--- config.mk ---
export PLATFORM = asap7
export DESIGN_NAME = enduro_sync_ram_flat
export DESIGN_NICKNAME = d
export VERILOG_FILES = /design/src/rtl/enduro_sync_ram_if.sv /design/src/rtl/enduro_sync_ram.sv /design/src/flat_wrapper.sv
export SDC_FILE = /design/constraint.sdc
export NUM_CORES = 2
export LEC_CHECK = 0
export BUFFER_PORTS_ARGS = -buffer_cell BUFx4_ASAP7_75t_R
export CORE_MARGIN = 1
export CORE_UTILIZATION = 40
export CORNER = BC
export DETAILED_ROUTE_END_ITERATION = 12
export GPL_ROUTABILITY_DRIVEN = 0
export PLACE_DENSITY_LB_ADDON = 0.2
export SYNTH_ARGS = -nofsm -noshare
export SYNTH_HDL_FRONTEND = slang
export SYNTH_SLANG_ARGS = --single-unit
--- constraint.sdc ---
# times in ps, capacitances in fF
create_clock -name clk -period 327 [get_ports clk]
set_clock_uncertainty 15 [all_clocks]
set_input_delay 49.05 -clock clk [delete_from_list [all_inputs] [get_ports clk]]
set_output_delay 49.05 -clock clk [all_outputs]
set_load 1 [all_outputs]
--- src/rtl/enduro_sync_ram_if.sv ---
// Bus bundle for enduro_sync_ram: one byte-enabled write port, one read port
// with valid pulse, and the init-busy status flag.
interface enduro_sync_ram_if #(
  parameter int DATA_WIDTH = 32,
  parameter int BYTE_WIDTH = 8,
  parameter int ADDR_WIDTH = 6
);
  localparam int NUM_BYTES = DATA_WIDTH / BYTE_WIDTH;

  logic                  wr_en;
  logic [ADDR_WIDTH-1:0] wr_addr;
  logic [NUM_BYTES-1:0]  wr_be;
  logic [DATA_WIDTH-1:0] wr_data;
  logic                  rd_en;
  logic [ADDR_WIDTH-1:0] rd_addr;
  logic [DATA_WIDTH-1:0] rd_data;
  logic                  rd_valid;
  logic                  init_busy;

  modport master (
    output wr_en, wr_addr, wr_be, wr_data, rd_en, rd_addr,
    input  rd_data, rd_valid, init_busy
  );

  modport slave (
    input  wr_en, wr_addr, wr_be, wr_data, rd_en, rd_addr,
    output rd_data, rd_valid, init_busy
  );
endinterface

--- src/rtl/enduro_sync_ram.sv ---
// Single-clock simple dual-port RAM with byte enables, 1- or 2-cycle registered
// read, selectable read-during-write behaviour and a post-reset clear engine.
module enduro_sync_ram #(
  parameter int                    DATA_WIDTH  = 32,
  parameter int                    BYTE_WIDTH  = 8,
  parameter int                    ADDR_WIDTH  = 6,
  parameter int                    MEM_DEPTH   = 64,
  parameter int                    RD_LATENCY  = 1,
  parameter int                    WRITE_FIRST = 1,
  parameter int                    DO_INIT     = 1,
  parameter logic [DATA_WIDTH-1:0] INIT_VALUE  = '0
) (
  input logic               clk,
  input logic               rst,
  enduro_sync_ram_if.slave  bus
);
  localparam int NUM_BYTES = DATA_WIDTH / BYTE_WIDTH;

  if (RD_LATENCY != 1 && RD_LATENCY != 2) begin : g_bad_latency
    $error("enduro_sync_ram: RD_LATENCY must be 1 or 2");
  end
  if ((DATA_WIDTH % BYTE_WIDTH) != 0) begin : g_bad_width
    $error("enduro_sync_ram: DATA_WIDTH must be a multiple of BYTE_WIDTH");
  end
  if (MEM_DEPTH > (2 ** ADDR_WIDTH)) begin : g_bad_depth
    $error("enduro_sync_ram: MEM_DEPTH exceeds 2**ADDR_WIDTH");
  end

  typedef enum logic {INIT, READY} state_t;

  state_t                state;
  logic [ADDR_WIDTH-1:0] init_addr;
  logic [DATA_WIDTH-1:0] mem [MEM_DEPTH];

  logic                  init_last;
  logic                  init_we;
  logic                  wr_ok;
  logic                  rd_ok;
  logic                  rd_in_range;
  logic                  collide;
  logic [DATA_WIDTH-1:0] be_mask;
  logic [DATA_WIDTH-1:0] merged;
  logic [DATA_WIDTH-1:0] rd_word;

  assign init_last   = (32'(init_addr) == 32'(MEM_DEPTH - 1));
  assign init_we     = !rst && (state == INIT);
  assign wr_ok       = !rst && (state == READY) && bus.wr_en &&
                       (32'(bus.wr_addr) < 32'(MEM_DEPTH));
  assign rd_ok       = (state == READY) && bus.rd_en;
  assign rd_in_range = (32'(bus.rd_addr) < 32'(MEM_DEPTH));
  assign collide     = wr_ok && (bus.wr_addr == bus.rd_addr);

  always_ff @(posedge clk or posedge rst) begin
    if (rst) begin
      state         <= (DO_INIT != 0) ? INIT : READY;
      bus.init_busy <= (DO_INIT != 0);
      init_addr     <= '0;
    end else if (state == INIT) begin
      init_addr <= init_addr + 1'b1;
      if (init_last) begin
        state         <= READY;
        bus.init_busy <= 1'b0;
      end
    end
  end

  // The array has no reset; only the init engine or a granted write touches it.
  always_ff @(posedge clk) begin
    if (init_we) begin
      mem[init_addr] <= INIT_VALUE;
    end else if (wr_ok) begin
      for (int i = 0; i < NUM_BYTES; i++) begin
        if (bus.wr_be[i]) begin
          mem[bus.wr_addr][i*BYTE_WIDTH +: BYTE_WIDTH] <= bus.wr_data[i*BYTE_WIDTH +: BYTE_WIDTH];
        end
      end
    end
  end

  always_comb begin
    be_mask = '0;
    for (int i = 0; i < NUM_BYTES; i++) begin
      be_mask[i*BYTE_WIDTH +: BYTE_WIDTH] = {BYTE_WIDTH{bus.wr_be[i]}};
    end
  end

  assign merged = (mem[bus.rd_addr] & ~be_mask) | (bus.wr_data & be_mask);

  // Write-first collisions see the merged word; otherwise the pre-edge contents.
  always_comb begin
    rd_word = '0;
    if (rd_in_range) begin
      if ((WRITE_FIRST != 0) && collide) begin
        rd_word = merged;
      end else begin
        rd_word = mem[bus.rd_addr];
      end
    end
  end

  if (RD_LATENCY == 2) begin : g_lat2
    logic                  s1_valid;
    logic [DATA_WIDTH-1:0] s1_data;

    always_ff @(posedge clk or posedge rst) begin
      if (rst) begin
        s1_valid     <= 1'b0;
        s1_data      <= '0;
        bus.rd_valid <= 1'b0;
        bus.rd_data  <= '0;
      end else begin
        s1_valid     <= rd_ok;
        bus.rd_valid <= s1_valid;
        if (rd_ok) begin
          s1_data <= rd_word;
        end
        if (s1_valid) begin
          bus.rd_data <= s1_data;
        end
      end
    end
  end else begin : g_lat1
    always_ff @(posedge clk or posedge rst) begin
      if (rst) begin
        bus.rd_valid <= 1'b0;
        bus.rd_data  <= '0;
      end else begin
        bus.rd_valid <= rd_ok;
        if (rd_ok) begin
          bus.rd_data <= rd_word;
        end
      end
    end
  end
endmodule

--- src/flat_wrapper.sv ---
// flat-port wrapper written by rule: the top's interface ports become plain ports
module enduro_sync_ram_flat 
#(
  parameter int                    DATA_WIDTH  = 32,
  parameter int                    BYTE_WIDTH  = 8,
  parameter int                    ADDR_WIDTH  = 6,
  parameter int                    MEM_DEPTH   = 64,
  parameter int                    RD_LATENCY  = 1,
  parameter int                    WRITE_FIRST = 1,
  parameter int                    DO_INIT     = 1,
  parameter logic [DATA_WIDTH-1:0] INIT_VALUE  = '0
)
  (clk, rst, bus_wr_en, bus_wr_addr, bus_wr_be, bus_wr_data, bus_rd_en, bus_rd_addr, bus_rd_data, bus_rd_valid, bus_init_busy);
  enduro_sync_ram_if #(.DATA_WIDTH(DATA_WIDTH), .BYTE_WIDTH(BYTE_WIDTH), .ADDR_WIDTH(ADDR_WIDTH)) bus_i ();
  input logic clk;
  input logic rst;
  input wire logic [$bits(bus_i.wr_en)-1:0] bus_wr_en;
  input wire logic [$bits(bus_i.wr_addr)-1:0] bus_wr_addr;
  input wire logic [$bits(bus_i.wr_be)-1:0] bus_wr_be;
  input wire logic [$bits(bus_i.wr_data)-1:0] bus_wr_data;
  input wire logic [$bits(bus_i.rd_en)-1:0] bus_rd_en;
  input wire logic [$bits(bus_i.rd_addr)-1:0] bus_rd_addr;
  output wire logic [$bits(bus_i.rd_data)-1:0] bus_rd_data;
  output wire logic [$bits(bus_i.rd_valid)-1:0] bus_rd_valid;
  output wire logic [$bits(bus_i.init_busy)-1:0] bus_init_busy;
  assign bus_i.wr_en = bus_wr_en;
  assign bus_i.wr_addr = bus_wr_addr;
  assign bus_i.wr_be = bus_wr_be;
  assign bus_i.wr_data = bus_wr_data;
  assign bus_i.rd_en = bus_rd_en;
  assign bus_i.rd_addr = bus_rd_addr;
  assign bus_rd_data = bus_i.rd_data;
  assign bus_rd_valid = bus_i.rd_valid;
  assign bus_init_busy = bus_i.init_busy;
  enduro_sync_ram #(.DATA_WIDTH(DATA_WIDTH), .BYTE_WIDTH(BYTE_WIDTH), .ADDR_WIDTH(ADDR_WIDTH), .MEM_DEPTH(MEM_DEPTH), .RD_LATENCY(RD_LATENCY), .WRITE_FIRST(WRITE_FIRST), .DO_INIT(DO_INIT), .INIT_VALUE(INIT_VALUE)) u_core (.clk(clk), .rst(rst), .bus(bus_i));
endmodule
==> impl_metrics.env <==
export IMPL_status="finished, final reports clean"
export IMPL_finalCritPeriodShare=0.977
export IMPL_worst_ep_required_time_ps=402
export IMPL_cts_htree_levels=3
export IMPL_worstPathMaxFanout=11
export IMPL_die_h_um=62.2
export IMPL_clockRootBuffer="BUFx16f"
export IMPL_syn_instance_count=11300
export IMPL_drt_wl_total_mm=40.5
export IMPL_cts_tree="built"
export IMPL_synth_area_leader_cell="DFFHQNx1"
export IMPL_combPwrFrac=0.087
export IMPL_cts_made_buffers=116
export IMPL_clock_sinks=2089
export IMPL_grt_pass1_wl_mm=57.8
export IMPL_initial_utilization=0.402
export IMPL_drc=0
export IMPL_clock_power_share=0.440
export IMPL_power_frac_seq=0.472
export IMPL_vias_per_cell=8.46
export IMPL_path_clk_slew_ps=18
export IMPL_clock_latency_ps=104
export IMPL_fmax_ghz=3.13
export IMPL_seq_area_frac_synth=0.423
export IMPL_drv_cap=0
export IMPL_synthesis_area_um2=1450
export IMPL_postSynth_asyncResetShare=0.0196
export IMPL_portBuffers=85
export IMPL_ys_top_cells_by_area="DFFHQNx1 (41%), NAND2x1 (13%), OA21x2 (9.1%)"
export IMPL_vias=107000
export IMPL_yosys_warnings=1
export IMPL_hpwl_mm=28.5
export IMPL_p_int_w=0.0160
export IMPL_maxSlewViolCount=0
export IMPL_layout_commonest_cell="NAND2x1"
export IMPL_grt_pass1_vias=91700
export IMPL_drive_gt1_frac=0.354
export IMPL_design_die_area_um2=3870
export IMPL_antennaDiodeCount=0
export IMPL_dr_pass1_iters=5
export IMPL_netSwitchingFraction=0.225
export IMPL_grt_max_degree=45
export IMPL_synth_top_area_share=0.412
export IMPL_powerDensity_nw_per_um2=13000
export IMPL_start_kind="register"
export IMPL_finalCriticalPeriod_ps=320
export IMPL_coreArea_um2=3610
export IMPL_p_total_w=0.0206
export IMPL_ant_nets=0
export IMPL_overflow=0
export IMPL_worst_pin_slew_ps=137
export IMPL_crit_type="register to register"
export IMPL_rsz0062_at_grt="no"
export IMPL_ys_ff_latch=2089
export IMPL_max_vdd_ir_drop_uv=9150
export IMPL_dominantRegCellSynth="DFFHQNx1"
export IMPL_crit_path_end_kind="register"
export IMPL_syn_to_final_growth_pct=10.0
export IMPL_timing_final_hold_violations=0
export IMPL_ys_types=48
export IMPL_track_usage=0.120
export IMPL_die_w_um=62.2
export IMPL_hold_path_class="input port to register"
export IMPL_hold_worst_slack_ps=18.9
export IMPL_switchingPower_w=0.00464
export IMPL_syn_area_per_cell_um2=0.128
export IMPL_clockBufferDepth=4
export IMPL_layout_nets=11900
export IMPL_setup_viol_count_final=0
export IMPL_drtIter0Drc=2577
export IMPL_rows=222
export IMPL_p_leak_nw=1160
export IMPL_layout_common_cells="NAND2x1 (2,116), DFFHQNx1 (2,048), OA21x2 (1,291)"
export IMPL_wl_per_cell_um=3.22
export IMPL_relSlewSlack=0.573
export IMPL_num_io_pins=86
export IMPL_arrival_ps=395
-- worst max-delay path: stages (launching register included) --
cell and delay [ps]:
DFFASRHQNx1 49, NOR2x2 24, NAND3x2 32, BUFx3 23, AO21x1 28, AND3x1 28, BUFx6f 16, BUFx6f 19
NAND2x1 11, BUFx6f 18, NAND2x1 10, OA21x2 16
-- cell type report --
type,count,area [um2]
Fill cell,17300,2010
Multi-Input combinational cell,7321,711
Sequential cell,2089,613
Timing Repair Buffer,1358,146
Clock buffer,182,60.1
Inverter,916,40.2
Tap cell,668,19.5
Clock inverter,27,2.60
Tie cell,41,1.79
-- cells in the mapped netlist (2+ instances only) --
library cell,instances
BUFx3,187
OR4x1,183
NOR2x1,96
AO32x1,12
AO221x1,5
BUFx12f,7
OA21x2,1291
AND5x1,7
OA22x2,4
OR3x1,57
OA33x2,21
OA31x2,2
AND2x4,10
AOI21x1,86
OR5x1,30
AND4x1,10
NAND2x2,126
AND3x4,5
DFFASRHQNx1,41
OR2x2,64
AND4x2,2
BUFx6f,88
AO33x2,12
AND2x2,172
AOI211x1,55
NAND2x1,2117
AND3x2,2
BUFx4f,30
OAI21x1,4
AO21x1,1091
OA222x2,2
AO21x2,24
DFFHQNx1,2048
OA211x2,889
INVx1,915
AND3x1,927
BUFx2,705
XNOR2x2,8
-- worst paths after layout --
kind                              startpoint                endpoint  slack, ps  cells after the start
max reg2reg                     u_core.state      u_core.mem[32][13]          7                     11
max in group asynchronous                rst   u_core.bus.rd_data[5]        190                      9
min in group asynchronous                rst     u_core.init_addr[2]         29                      8
max                             u_core.state      u_core.mem[32][13]          7                     11
min reg2reg                u_core.mem[49][9]       u_core.mem[49][9]         21                      1
min                                bus_rd_en  u_core.bus.rd_data[19]         19                      6
-- logic make-up after synthesis --
| kind of cell | count (synthesis) | synth area share |
|---|---|---|
| simple gates | 3812 | 0.239 |
| compound gates | 3500 | 0.250 |
| flops | 2089 | 0.423 |
| buf+inv | 1934 | 0.0871 |
| xor+xnor | 9 | 0.000996 |
| other cells | 1 | 0.0000302 |
-- state kept, by name, summed over array words and instances, names as in the netlist --
name,cells
u_core.mem,2048
u_core.bus.rd_data,32
u_core.init_addr,6
u_core.bus.init_busy,1
u_core.bus.rd_valid,1
u_core.state,1
-- through the flow --
stage          std cells  setup slack, ps  setup TNS, ps  utilization  cell area, um2
6_report           12600             7.39              0        0.442            1590
2_1_floorplan      11400             1.28              0            -            1450
5_1_grt            12600             3.46              0        0.442            1590
4_1_cts            12600             20.4              0        0.442            1590
3_5_place_dp       12200            -32.3         -10064        0.421            1520
3_3_place_gp       12200            -32.8          -8413        0.421            1520
-- repair_timing --
item                        CTS  global route
hold endpoints to repair   1982             0
hold buffers                169             0
setup endpoints to repair     0             0
gates resized for setup       0             0
setup buffers                 0             0
-- power by group through the flow --
| stage | combinational [W] | sequential [W] | clock [W] |
|---|---|---|---|
| floorplan | 0.00138 | 0.0100 | 0 |
| global placement | 0.00176 | 0.0100 | 0 |
| detailed placement | 0.00176 | 0.0100 | 0 |
| CTS | 0.00180 | 0.00976 | 0.00914 |
| global route | 0.00187 | 0.00975 | 0.00941 |
| finish | 0.00180 | 0.00975 | 0.00909 |
-- layer usage --
metal / track usage / wire length [um] / up-vias
M1: - / - / 39200
M2: 0.301 / 16300 / 60500
M3: 0.244 / 19400 / 6559
M4: 0.0262 / 4250 / 357
M5: 0.0137 / 616 / 0
M6: 0 / 0 / 0
M7: 0 / 0 / -
Power figures use the tool's default switching activity.
